$ cat src/rtl/frame_flip_scheduler.sv
// Frame sequencer: starts a render into the back buffer, waits for done, and
// swaps back/front buffers on the next vsync rising edge. All outputs are registered.
module frame_flip_scheduler #(
  parameter int NUM_BUFFERS    = 2,
  parameter int CNT_W          = 16,
  parameter int TIMEOUT_VSYNCS = 8,
  parameter int BUF_W          = ($clog2(NUM_BUFFERS) > 0 ? $clog2(NUM_BUFFERS) : 1)
) (
  input  logic             clk,
  input  logic             resetn,
  input  logic             enable,
  input  logic             vsync,
  input  logic             render_done,
  output logic             render_start,
  output logic [BUF_W-1:0] render_buffer,
  output logic [BUF_W-1:0] display_buffer,
  output logic             flip,
  output logic             busy,
  output logic             timeout,
  output logic [CNT_W-1:0] frame_count,
  output logic [CNT_W-1:0] drop_count
);

  localparam int WD_W = (TIMEOUT_VSYNCS > 0) ? $clog2(TIMEOUT_VSYNCS + 1) : 1;
  localparam logic [WD_W-1:0]  WD_LIMIT = WD_W'(TIMEOUT_VSYNCS);
  localparam logic [BUF_W-1:0] LAST_BUF = BUF_W'(NUM_BUFFERS - 1);
  localparam logic [CNT_W-1:0] CNT_MAX  = '1;

  typedef enum logic [2:0] {
    IDLE,
    START,
    RENDER,
    WAIT_VSYNC,
    FLIP
  } state_t;

  state_t            state, state_d;
  logic              vsync_q;
  logic              vs_edge;
  logic [WD_W-1:0]   wd_cnt;
  logic              wd_hit;
  logic              start_d, flip_d, timeout_d, drop_d, wd_clr, wd_inc;

  assign vs_edge = vsync & ~vsync_q;
  assign wd_hit  = (TIMEOUT_VSYNCS != 0) && (wd_cnt == WD_LIMIT);

  // NOTE: every signal written here gets a default first so no path leaves it unassigned, which would infer a latch.
  always_comb begin
    state_d   = state;
    start_d   = 1'b0;
    flip_d    = 1'b0;
    timeout_d = 1'b0;
    drop_d    = 1'b0;
    wd_clr    = 1'b0;
    wd_inc    = 1'b0;
    case (state)
      IDLE: begin
        if (enable) state_d = START;
      end
      START: begin
        start_d = 1'b1;
        wd_clr  = 1'b1;
        state_d = RENDER;
      end
      RENDER: begin
        // Any edge while still rendering is a missed display opportunity.
        drop_d = vs_edge;
        if (render_done) begin
          state_d = WAIT_VSYNC;
        end else if (wd_hit) begin
          timeout_d = 1'b1;
          state_d   = START;
        end else if (vs_edge) begin
          wd_inc = (TIMEOUT_VSYNCS != 0);
        end
      end
      WAIT_VSYNC: begin
        if (vs_edge) begin
          flip_d  = 1'b1;
          state_d = FLIP;
        end
      end
      FLIP: begin
        state_d = enable ? START : IDLE;
      end
      default: state_d = IDLE;
    endcase
  end

  // NOTE: sequential state uses non-blocking assignments so every register samples pre-edge values.
  always_ff @(posedge clk or negedge resetn) begin
    if (!resetn) begin
      state   <= IDLE;
      vsync_q <= 1'b1;
      wd_cnt  <= '0;
    end else begin
      state   <= state_d;
      vsync_q <= vsync;
      if (wd_clr)      wd_cnt <= '0;
      else if (wd_inc) wd_cnt <= wd_cnt + 1'b1;
    end
  end

  // Pulses are registered from the decisions above, so each lands one cycle after it is taken.
  always_ff @(posedge clk or negedge resetn) begin
    if (!resetn) begin
      render_start   <= 1'b0;
      flip           <= 1'b0;
      timeout        <= 1'b0;
      busy           <= 1'b0;
      display_buffer <= '0;
      render_buffer  <= BUF_W'(1);
      frame_count    <= '0;
      drop_count     <= '0;
    end else begin
      render_start <= start_d;
      flip         <= flip_d;
      timeout      <= timeout_d;
      busy         <= (state_d != IDLE);
      if (flip_d) begin
        display_buffer <= render_buffer;
        render_buffer  <= (render_buffer == LAST_BUF) ? '0 : render_buffer + 1'b1;
        frame_count    <= frame_count + 1'b1;
      end
      if (drop_d && (drop_count != CNT_MAX)) drop_count <= drop_count + 1'b1;
    end
  end

endmodule

$ cat config.mk
export PLATFORM = asap7
export DESIGN_NAME = frame_flip_scheduler
export DESIGN_NICKNAME = d
export VERILOG_FILES = /design/src/rtl/frame_flip_scheduler.sv
export SDC_FILE = /design/constraint.sdc
export NUM_CORES = 1
export LEC_CHECK = 0
export CAP_MARGIN = 20
export CORE_UTILIZATION = 40
export CORNER = TC
export CTS_CLUSTER_SIZE = 30
export DETAILED_ROUTE_END_ITERATION = 16
export DONT_BUFFER_PORTS = 1
export PLACE_DENSITY = 0.56
export SYNTH_ARGS = -nofsm -noshare
export SYNTH_HDL_FRONTEND = slang
export SYNTH_SLANG_ARGS = --single-unit
export TNS_END_PERCENT = 20
$ cat constraint.sdc
# times in ps, capacitances in fF
create_clock -name clk -period 380 [get_ports clk]
set_clock_uncertainty 10 [all_clocks]
set_input_delay 76 -clock clk [delete_from_list [all_inputs] [get_ports clk]]
set_output_delay 76 -clock clk [all_outputs]
set_load 1 [all_outputs]
# [After elaboration in Yosys (flattened, before gate mapping)]
# Cells that the tools add are included.
[totals] reg_bits=46 elab_cells=46 inputBits=5 out_inout_bits=38
[classes] muxes=19 n_addsub=4 eq_ne=6 reduce_logical=4 n_bitwise=2
[ops] operator="$add 16x1->16 const B" n=2
[ops] operator="$ne 16x16->1 const B" n=1
[ops] operator="$pmux 3 s5" n=1
[ops] operator="$mux 1" n=12
[ops] operator="$mux 3" n=4
[ops] operator="$mux 4" n=2
[ops] operator="$eq 3x2->1 const B" n=2
[ops] operator="$add 4x1->4 const B" n=1
[ops] operator="$eq 4x4->1 const B" n=1
[ops] operator="$eq 3x1->1 const B" n=1
[ops] operator="$eq 3x3->1 const B" n=1
[ops] operator="$logic_not 3->1" n=1
[ops] operator="$reduce_bool 3->1" n=1
[ops] operator="$reduce_bool 2->1" n=1
[ops] operator="$add 1x1->1 const B" n=1
[ops] operator="$and 1x1->1" n=1
[ops] operator="$logic_and 1x1->1" n=1
[ops] operator="$not 1->1" n=1

# [Depth between registers and ports, before layout]
# Gate-level depths: netlist of the first run.
[depth] word_depth=8 depth_mapped=6 ltp_nobuf=4

# [Worst setup path before layout of the first run]
# OpenSTA, ideal clock, no wires.
[synth_path] kind="register to register" startpoint="reg frame_count[2]" endpoint="reg frame_count[14]" arrival_ps=262.6 slack_ps=82.5 t_required_ps=345.1 path_stages_with_launch=6 path_cell_list="DFFASRHQNx1 -> OR4x1 -> OR5x1 -> BUFx2 -> OR5x1 -> XNOR2x1"
[synth_between] elab_chain_len=1
[synth_lines] element="start: declaration" line="20" rtl="output logic [CNT_W-1:0] frame_count,"
[synth_lines] element="start signal: assignment" line="123" rtl="frame_count <= frame_count + 1'b1;"
[synth_lines] element="$add 16x1->16" line="123"
# Every way passes these cells.
# A chain may end at the register's enable or synchronous reset.

# [Final worst setup path of the first run]
[layout_path] startpoint="reg drop_count[1]" endpoint="reg drop_count[15]"
[layout_between] elab_chain_len=2
[layout_lines] element="start: declaration" line="21" rtl="output logic [CNT_W-1:0] drop_count"
[layout_lines] element="start signal: assignment" line="125" rtl="if (drop_d && (drop_count != CNT_MAX)) drop_count <= drop_count + 1'b1;"
[layout_lines] element="parallel branches: the longest is 2 deep, another holds $add 16x1->16"
# Parallel ways; which one is timed is not known.

==> results.py, run 1 <==
metrics = {
    "global_routing": {
        "grt_usage_pct": 5.67,
        "grt_pass1_vias": 1894,
        "grt_pass1_wl_um": 904,
        "overflow": 0,
        "grt_max_degree": 46,
    },
    "sta": {
        "finalWorstSetupSlack_ps": 64.6,
        "max_slew_margin_pct": 37.3,
        "worst_slew_pin_slew_ps": 201,
        "finalSetupViolCount": 0,
        "drv_slew": 0,
        "hold_viol_final": 0,
        "rsz0062_at_grt": "no",
        "hold_ws_ps": 22.0,
        "fmax_ghz": 3.17,
        "period_share_pct": 83.0,
        "period_minus_slack_ps": 315,
        "finalSetupTns_ps": 0,
    },
    "clocking": {
        "cts_tree": "built",
        "root_buffer": "BUFx2",
        "numCtsBuffers": 5,
        "clock_latency_ps": 54,
        "htreeDepth": 2,
        "clock_path_buffers": 2,
        "cts_setup_buffers": 0,
        "clock_sinks": 45,
        "clkTransAtPathRegs_ps": 38,
    },
    "final_layout": {
        "final_cell_mix": "46 x INVx1, 45 x DFFASRHQNx1, 45 x TIEHIx1",
        "fin_nets": 272,
        "area_delta_synth_final_pct": 12.7,
        "layout-drive-gt1-share_pct": 19.1,
        "diodes": 0,
        "multi_input_area_um2": 13.7,
        "final_common_cell": "INVx1",
        "fill_cells": 430,
        "area.sequential_um2": 17.1,
    },
    "detailed_routing": {
        "m2_length_um": 214,
        "drt_pre_antenna_iters": 3,
        "routedWlPerCell_um": 1.70,
        "viasPerCell": 6.30,
        "dr_wl_m4_um": 55,
        "drt_wl_total_um": 567,
        "wl_m3_um": 272,
        "routed.top_layer": "M5",
        "vias": 2099,
        "ant_nets": 0,
        "drtIter0Drc": 91,
        "drc": 0,
    },
    "critical_path": {
        "critPathMaxFanout": 8,
        "critPathKind": "register to register",
        "critPathTopFamily": "simple AND/OR/NAND/NOR gates",
        "cp-start-kind": "register",
        "slowest_stage": "DFFASRHQNx1",
        "path_buf_inv": 0,
        "path_cells": "OR5x1 -> OR4x1 -> OR5x1 -> OAI21x1",
        "cp_slowest_stage_delay_ps": 90,
        "crit_path_frequent_cell": "OR5x1",
        "cp.arrival_ps": 340,
        "end_kind": "register",
        "worstPathRequired_ps": 405,
    },
    "die": {
        "fp.dieW_um": 11.1,
        "io_pins": 43,
        "coreArea_um2": 80.8,
        "std_cell_rows": 33,
        "initial_core_util_pct": 41.3,
        "die_h_um": 11.1,
        "die_area_um2": 124,
    },
    "power_and_ir_drop": {
        "seqPwrFrac_pct": 50.2,
        "total_power_uw": 366,
        "p_clk_share_pct": 18.1,
        "p_comb_share_pct": 31.7,
        "power_density_nw_per_um2": 9740,
        "switching_share_pct": 38.5,
        "leakage_nw": 23.2,
        "ir_drop_v": 0.00183,
        "switching_power_uw": 141,
        "p_int_uw": 225,
    },
    "synth": {
        "ys_seq_elements": 45,
        "netlist_instances": 218,
        "ys_types": 28,
        "synth_area_um2": 33.4,
        "async_reset_ff_share_pct": 100,
        "yosysWarningCount": 1,
        "synth_flop_cell": "DFFASRHQNx1",
        "synth_area_per_cell_um2": 0.153,
        "yosysSeqAreaShare_pct": 51.1,
    },
    "placed_design": {
        "port-buffer-count": 0,
        "place_congestion": 0.525,
        "dp_hpwl_um": 423,
        "dp_slack_ps": 67.7,
    },
    "job": {
        "cap_violations": 0,
    },
    "status": {
        "status": "finished clean",
    },
    "min_path": {
        "hp-class": "input pin to register",
    },
}
==> cell usage after synthesis, types with 2 or more instances <==
| cell | count | area share [%] |
|---|---|---|
| AND2x2 | 5 | 1.3 |
| AND3x1 | 2 | 0.52 |
| AND4x1 | 4 | 1.2 |
| AND5x1 | 3 | 1.0 |
| AO21x1 | 3 | 0.79 |
| AOI21x1 | 2 | 0.70 |
| BUFx2 | 4 | 0.87 |
| DFFASRHQNx1 | 45 | 51 |
| INVx1 | 46 | 6.0 |
| NAND2x1 | 5 | 1.3 |
| NOR2x1 | 3 | 0.79 |
| NOR3x1 | 3 | 1.4 |
| OA211x2 | 4 | 1.4 |
| OA21x2 | 5 | 1.5 |
| OAI21x1 | 8 | 2.8 |
| OR2x2 | 3 | 0.79 |
| OR3x1 | 19 | 5.0 |
| OR4x1 | 15 | 4.6 |
| OR5x1 | 10 | 3.5 |
| XNOR2x1 | 2 | 1.0 |
| XNOR2x2 | 20 | 9.6 |
==> sequential cells by signal (all words and copies together), names as in the netlist <==
signal          flops
busy                1
display_buffer      1
drop_count         16
flip                1
frame_count        16
render_buffer       1
render_start        1
state               2
timeout             1
vsync_q             1
wd_cnt              4
==> worst paths after layout <==
check                                              to  cells after the start                        from  slack [ps]
max reg2reg                drop_count[15]$_DFFE_PN0P_                      4   drop_count[1]$_DFFE_PN0P_          65
min                                 vsync_q$_DFF_PN1_                      2                       vsync          22
min reg2reg                drop_count[15]$_DFFE_PN0P_                      1  drop_count[15]$_DFFE_PN0P_          47
max                        drop_count[15]$_DFFE_PN0P_                      4   drop_count[1]$_DFFE_PN0P_          65
min in group asynchronous  frame_count[0]$_DFFE_PN0P_                      1                      resetn          45
max in group asynchronous           vsync_q$_DFF_PN1_                      1                      resetn         236
==> cells by family after synthesis <==
group | Yosys count | synth area share, %
AO/OA/AOI/OAI | 25 | 8.78
other | 1 | 0.131
buffers and inverters | 53 | 7.78
AND/OR/NAND/NOR | 72 | 21.5
flip-flops | 45 | 51.1
XOR/XNOR | 22 | 10.7
==> per-layer routing <==
layer,vias up,global-route usage [%]
M1,782,-
M2,1180,12.5
M3,105,10.9
M4,32,2.68
M5,0,1.73
M6,0,0
M7,-,0
==> power groups by stage <==
stage | registers, mW | clock network [mW] | logic (mW)
floorplan | 0.177 | 0 | 0.114
global route | 0.187 | 0.0723 | 0.123
finish | 0.184 | 0.0665 | 0.116
CTS | 0.184 | 0.0690 | 0.117
global placement | 0.188 | 0 | 0.113
detailed placement | 0.188 | 0 | 0.114
==> worst reg2reg max path, stage delays in order, from the launching register on <==
cell and delay [ps]:
DFFASRHQNx1 90, OR5x1 54, OR4x1 63, OR5x1 64, OAI21x1 16
==> per-stage QoR <==
stage | utilization (%) | instances | cell area [um^2]
after detailed placement | 45.5 | 323 | 36.8
after global routing | 46.5 | 333 | 37.6
after global placement | 45.5 | 323 | 36.8
after CTS | 46.4 | 332 | 37.5
after floorplan | - | 262 | 35.3
final | 46.5 | 333 | 37.6
==> area by class of cell <==
| type | instances | area share, % |
|---|---|---|
| well taps | 66 | 5.12 |
| flip-flops and latches | 45 | 45.4 |
| tie cells | 45 | 5.23 |
| inverters | 47 | 5.51 |
| multi-input cells | 119 | 36.3 |
| repair buffers | 4 | 0.814 |
| clock buffers | 7 | 1.63 |
==> timing repair <==
item                      4_1_cts  5_1_grt
hold buffers                    2        1
hold endpoints to repair       46        1
resized for setup               0        0
Power figures use the tool's default switching activity.
==> run 2: changes to the inputs <==
ABC_AREA = 1   (was not set)
clock period = 320 ps   (was 380 ps; I/O delays follow)
==> results.py, run 2 <==
metrics = {
    "status": {
        "status": "finished clean",
    },
    "job": {
        "cap_violations": 0,
    },
    "critical_path": {
        "critPathKind": "register to register",
        "path_buf_inv": 2,
        "path_cells": "INVx1 -> AND3x1 -> AND2x2 -> OAI21x1 -> BUFx3 -> NOR2x1 -> NOR2x1 -> NOR2x1",
        "rr_endpoint": "drop_count[4]$_DFFE_PN0P_",
        "cp-endpoint": "drop_count[4]$_DFFE_PN0P_",
        "reg2regPathDepth": 8,
        "critPathTopFamily": "simple AND/OR/NAND/NOR gates",
        "crit_start": "state[1]$_DFF_PN0_",
        "cp.depth": 8,
        "worstPathRequired_ps": 351,
        "crit_path_frequent_cell": "NOR2x1",
        "critPathMaxFanout": 8,
        "end_kind": "register",
        "worst-r2r-setup-slack_ps": 25,
        "cp_slowest_stage_delay_ps": 74,
        "cp-start-kind": "register",
        "cp.arrival_ps": 326,
        "r2r-start": "state[1]$_DFF_PN0_",
        "slowest_stage": "DFFASRHQNx1",
    },
    "final_layout": {
        "area_delta_synth_final_pct": 14.3,
        "final_common_cell": "INVx1",
        "fill_cells": 500,
        "final_cell_mix": "51 x INVx1, 45 x DFFASRHQNx1, 45 x TIEHIx1",
        "layout-drive-gt1-share_pct": 19.0,
        "fin_nets": 331,
        "reg.largest.list": "drop_count x16, frame_count x16, wd_cnt x4",
        "diodes": 0,
        "finalInstanceArea_um2": 42.2,
        "multi_input_area_um2": 16.7,
        "area.sequential_um2": 17.1,
        "final_core_util_pct": 46.7,
    },
    "synth": {
        "yosys-top-cells-area": "DFFASRHQNx1 46%, XOR2x2 9.6%, NOR2x1 8.8%",
        "synth_top_area_share_pct": 46.2,
        "async_reset_ff_share_pct": 100,
        "ys_types": 24,
        "ys_seq_elements": 45,
        "netlist_instances": 269,
        "yosysSeqAreaShare_pct": 46.2,
        "yosys.cell_count.top_type": "INVx1",
        "yosysWarningCount": 1,
        "yosys.area.top_type": "DFFASRHQNx1",
        "synth_area_per_cell_um2": 0.137,
        "synth_area_um2": 36.9,
        "synth_common_cells": "51 x INVx1, 45 x DFFASRHQNx1, 37 x NOR2x1",
        "synth_flop_cell": "DFFASRHQNx1",
    },
    "clocking": {
        "root_buffer": "BUFx2",
        "clock_path_buffers": 2,
        "ctsResizeCount": 0,
        "clock_sinks": 45,
        "clock_latency_ps": 59,
        "numCtsBuffers": 5,
        "cts_hold_buffers": 4,
        "clkTransAtPathRegs_ps": 48,
        "cts_tree": "built",
        "htreeDepth": 2,
        "cts_setup_buffers": 0,
    },
    "detailed_routing": {
        "drt_pre_antenna_iters": 3,
        "drc": 0,
        "viasPerCell": 5.54,
        "vias": 2200,
        "drtIter0Drc": 70,
        "ant_nets": 0,
        "routedWlPerCell_um": 1.50,
        "drt_wl_total_um": 594,
    },
    "die": {
        "initial_core_util_pct": 40.8,
        "io_pins": 43,
        "fp.dieW_um": 11.6,
        "std_cell_rows": 35,
        "die_area_um2": 135,
        "die_h_um": 11.6,
        "coreArea_um2": 90.3,
    },
    "global_routing": {
        "grt_pass1_wl_um": 986,
        "overflow": 0,
        "grt_max_degree": 46,
        "grt_usage_pct": 5.62,
        "grt_pass1_vias": 2122,
    },
    "placed_design": {
        "place_area_um2": 40.9,
        "dp_hpwl_um": 458,
        "port-buffer-count": 0,
        "place_congestion": 0.552,
    },
    "min_path": {
        "hp-class": "input pin to register",
    },
    "sta": {
        "fmax_ghz": 3.39,
        "hold_ws_ps": 17.2,
        "period_share_pct": 92.2,
        "period_minus_slack_ps": 295,
        "max_slew_margin_pct": 37.7,
        "finalSetupTns_ps": 0,
        "worst_slew_pin_slew_ps": 199,
        "rsz0062_at_grt": "no",
        "hold_viol_final": 0,
        "finalSetupViolCount": 0,
        "drv_slew": 0,
    },
    "power_and_ir_drop": {
        "ir_drop_v": 0.00331,
        "leakage_nw": 27.8,
        "power_density_nw_per_um2": 11400,
        "total_power_uw": 479,
    },
}
## run 2: logic make-up after synthesis
kind of cell	after synthesis	share of synthesized area, %
AND/OR/NAND/NOR	107	26.5
other	1	0.119
buffers and inverters	64	8.50
XOR/XNOR	23	10.0
AO/OA/AOI/OAI	29	8.58
flip-flops	45	46.2
## run 2: how the worst min path moves through the flow
stage / endpoint / depth (start not counted) / start / slack [ps]
2_1_floorplan: render_buffer$_DFFE_PN1P_ / 0 / resetn / 27
3_3_place_gp: drop_count[2]$_DFFE_PN0P_ / 0 / resetn / 34
3_5_place_dp: drop_count[0]$_DFFE_PN0P_ / 0 / resetn / 34
4_1_cts: vsync_q$_DFF_PN1_ / 2 / vsync / 2
5_1_grt: timeout$_DFF_PN0_ / 3 / render_done / 15
6_report: wd_cnt[1]$_DFFE_PN0P_ / 4 / render_done / 17
## run 2: stage by stage
step / worst slack (ps) / instances
after global routing: 11.2 / 397
after global placement: 39.6 / 384
after detailed placement: 36.9 / 384
after CTS: 27.0 / 396
after floorplan: 37.6 / 313
final: 24.8 / 397
## run 2: worst min-delay path, delay by kind of cell
family / cells / cell delay, ps
and+or+nand+nor: 3 / 39
buffers and inverters: 1 / 5
## run 2: layout make-up
| cell class | instances | area share (%) |
|---|---|---|
| sequential | 45 | 40.5 |
| multi-input combinational | 159 | 39.5 |
| inverter | 60 | 6.57 |
| tap | 70 | 4.84 |
| tie | 45 | 4.67 |
| timing repair buffer | 10 | 1.90 |
| clock inverter | 3 | 1.21 |
| clock buffer | 5 | 0.864 |
## run 2: routing by layer
layer / track usage [%] / wire length (um)
M4: 2.66 / 55
M5: 1.65 / 19
M2: 12.5 / 241
M7: 0 / 0
M6: 0 / 0
M3: 10.8 / 277
## run 2: report_power, final
group          switching, mW  internal [mW]  total (mW)
logic                  0.108         0.0738       0.182
clock network         0.0612         0.0222      0.0834
registers             0.0340          0.180       0.214
total                  0.204          0.276       0.479
==> run 3: changes to the inputs <==
SETUP_SLACK_MARGIN = 40.0   (was not set)
==> results.py, run 3 (synthesized netlist as in run 2, its figures left out) <==
metrics = {
    "detailed_routing": {
        "vias": 2214,
        "drtIter0Drc": 40,
        "drt_pre_antenna_iters": 2,
        "routedWlPerCell_um": 1.51,
        "drc": 0,
        "ant_nets": 0,
        "viasPerCell": 5.52,
        "drt_wl_total_um": 604,
    },
    "final_layout": {
        "diodes": 0,
        "layout-drive-gt1-share_pct": 20.5,
        "reg.largest.list": "drop_count x16, frame_count x16, wd_cnt x4",
        "area_delta_synth_final_pct": 15.5,
        "finalInstanceArea_um2": 42.6,
        "final_cell_mix": "51 x INVx1, 45 x DFFASRHQNx1, 45 x TIEHIx1",
        "fin_nets": 335,
        "final_common_cell": "INVx1",
    },
    "critical_path": {
        "r2r-start": "drop_count[9]$_DFFE_PN0P_",
        "crit_start": "drop_count[9]$_DFFE_PN0P_",
        "critPathMaxFanout": 7,
        "reg2regPathDepth": 7,
        "cp.arrival_ps": 307,
        "cp-start-kind": "register",
        "rr_endpoint": "drop_count[11]$_DFFE_PN0P_",
        "critPathKind": "register to register",
        "worstPathRequired_ps": 351,
        "end_kind": "register",
        "cp-endpoint": "drop_count[11]$_DFFE_PN0P_",
        "worst-r2r-setup-slack_ps": 44,
    },
    "sta": {
        "finalSetupTns_ps": 0,
        "period_minus_slack_ps": 276,
        "fmax_ghz": 3.63,
        "period_share_pct": 86.2,
        "hold_viol_final": 0,
        "drv_slew": 0,
        "rsz0062_at_grt": "yes",
        "finalSetupViolCount": 0,
        "max_slew_margin_pct": 37.9,
        "worst_slew_pin_slew_ps": 199,
    },
    "die": {
        "io_pins": 43,
        "initial_core_util_pct": 40.8,
        "die_area_um2": 135,
        "coreArea_um2": 90.3,
        "fp.dieW_um": 11.6,
        "die_h_um": 11.6,
        "std_cell_rows": 35,
    },
    "power_and_ir_drop": {
        "ir_drop_v": 0.00298,
        "leakage_nw": 29.0,
        "power_density_nw_per_um2": 11700,
    },
    "clocking": {
        "htreeDepth": 2,
        "clock_path_buffers": 2,
        "cts_tree": "built",
        "numCtsBuffers": 5,
        "clock_latency_ps": 57,
        "root_buffer": "BUFx2",
        "clock_sinks": 45,
        "clkTransAtPathRegs_ps": 45,
    },
    "global_routing": {
        "grt_pass1_wl_um": 991,
        "overflow": 0,
        "grt_pass1_vias": 2146,
        "grt_usage_pct": 5.70,
        "grt_max_degree": 46,
    },
    "placed_design": {
        "place_congestion": 0.551,
        "place_area_um2": 40.9,
        "dp_hpwl_um": 464,
        "port-buffer-count": 0,
    },
    "status": {
        "status": "finished clean",
    },
    "job": {
        "cap_violations": 0,
    },
    "min_path": {
        "hp-class": "input pin to register",
    },
}
run 3: cell count changes in the layout (fill, tap and decap cells not counted):
cell and delta:
INVx4 +1, AND2x2 -1, AND3x1 -1, AND3x2 +1, CKINVDCx5p33 -1, BUFx10 +1
INVx3 -1, NOR2x1 -1, BUFx3 +3, NOR2x2 +1, AND2x4 +1, BUFx6f +1
run 3: worst min path at each step:
stage / startpoint / to / depth (start not counted)
final: vsync / state[1]$_DFF_PN0_ / 2
after global placement: resetn / drop_count[1]$_DFFE_PN0P_ / 0
after global routing: vsync / state[1]$_DFF_PN0_ / 2
after floorplan: resetn / render_buffer$_DFFE_PN1P_ / 0
after CTS: render_done / timeout$_DFF_PN0_ / 2
after detailed placement: resetn / drop_count[1]$_DFFE_PN0P_ / 0
run 3: power by group:
part	switching, mW	internal (mW)
sequential	0.0329	0.180
combinational	0.112	0.0805
clock	0.0591	0.0330
total	0.204	0.293
run 3: cell type report:
cell class | instances | area [um^2]
Fill cell | 506 | 47.7
Timing Repair Buffer | 14 | 1.21
Inverter | 60 | 2.77
Sequential cell | 45 | 17.1
Multi-Input combinational cell | 159 | 16.8
Clock buffer | 6 | 0.569
Tap cell | 70 | 2.04
Tie cell | 45 | 1.97
Clock inverter | 2 | 0.204
run 3: repair_timing:
action,in CTS,in global routing
endpoints found under the setup margin,6,17
hold buffers,3,2
hold endpoints to repair,46,2
resized for setup,1,3
setup buffers,1,3
run 3: stage by stage:
step	std cells	utilization, %	setup WS [ps]	hold WS (ps)	total power, mW
2_1_floorplan	313	-	40.1	27.3	0.379
3_3_place_gp	384	45.3	41.3	33.8	0.398
3_5_place_dp	384	45.3	37.3	33.9	0.399
4_1_cts	396	46.6	36.4	0.885	0.497
5_1_grt	401	47.2	34.2	1.25	0.520
6_report	401	47.2	44.2	6.63	0.497
run 3: routing by layer:
metal  part of all wire, %  wire [um]  vias up  GRT usage, %
M6                       0          0        0             0
M1                       -          -      886             -
M2                      39        236     1214          12.3
M5                     3.6         22        0          1.87
M4                     9.8         59       23          2.81
M7                       0          0        -             0
M3                      47        284       91          11.1
run 3: worst max-delay path: stages, from the launching register on:
cell and delay [ps]:
DFFASRHQNx1 73, INVx2 22, AND4x1 41, NAND2x1 16, OAI21x1 29, BUFx3 37, NOR2x1 18, NOR2x1 14
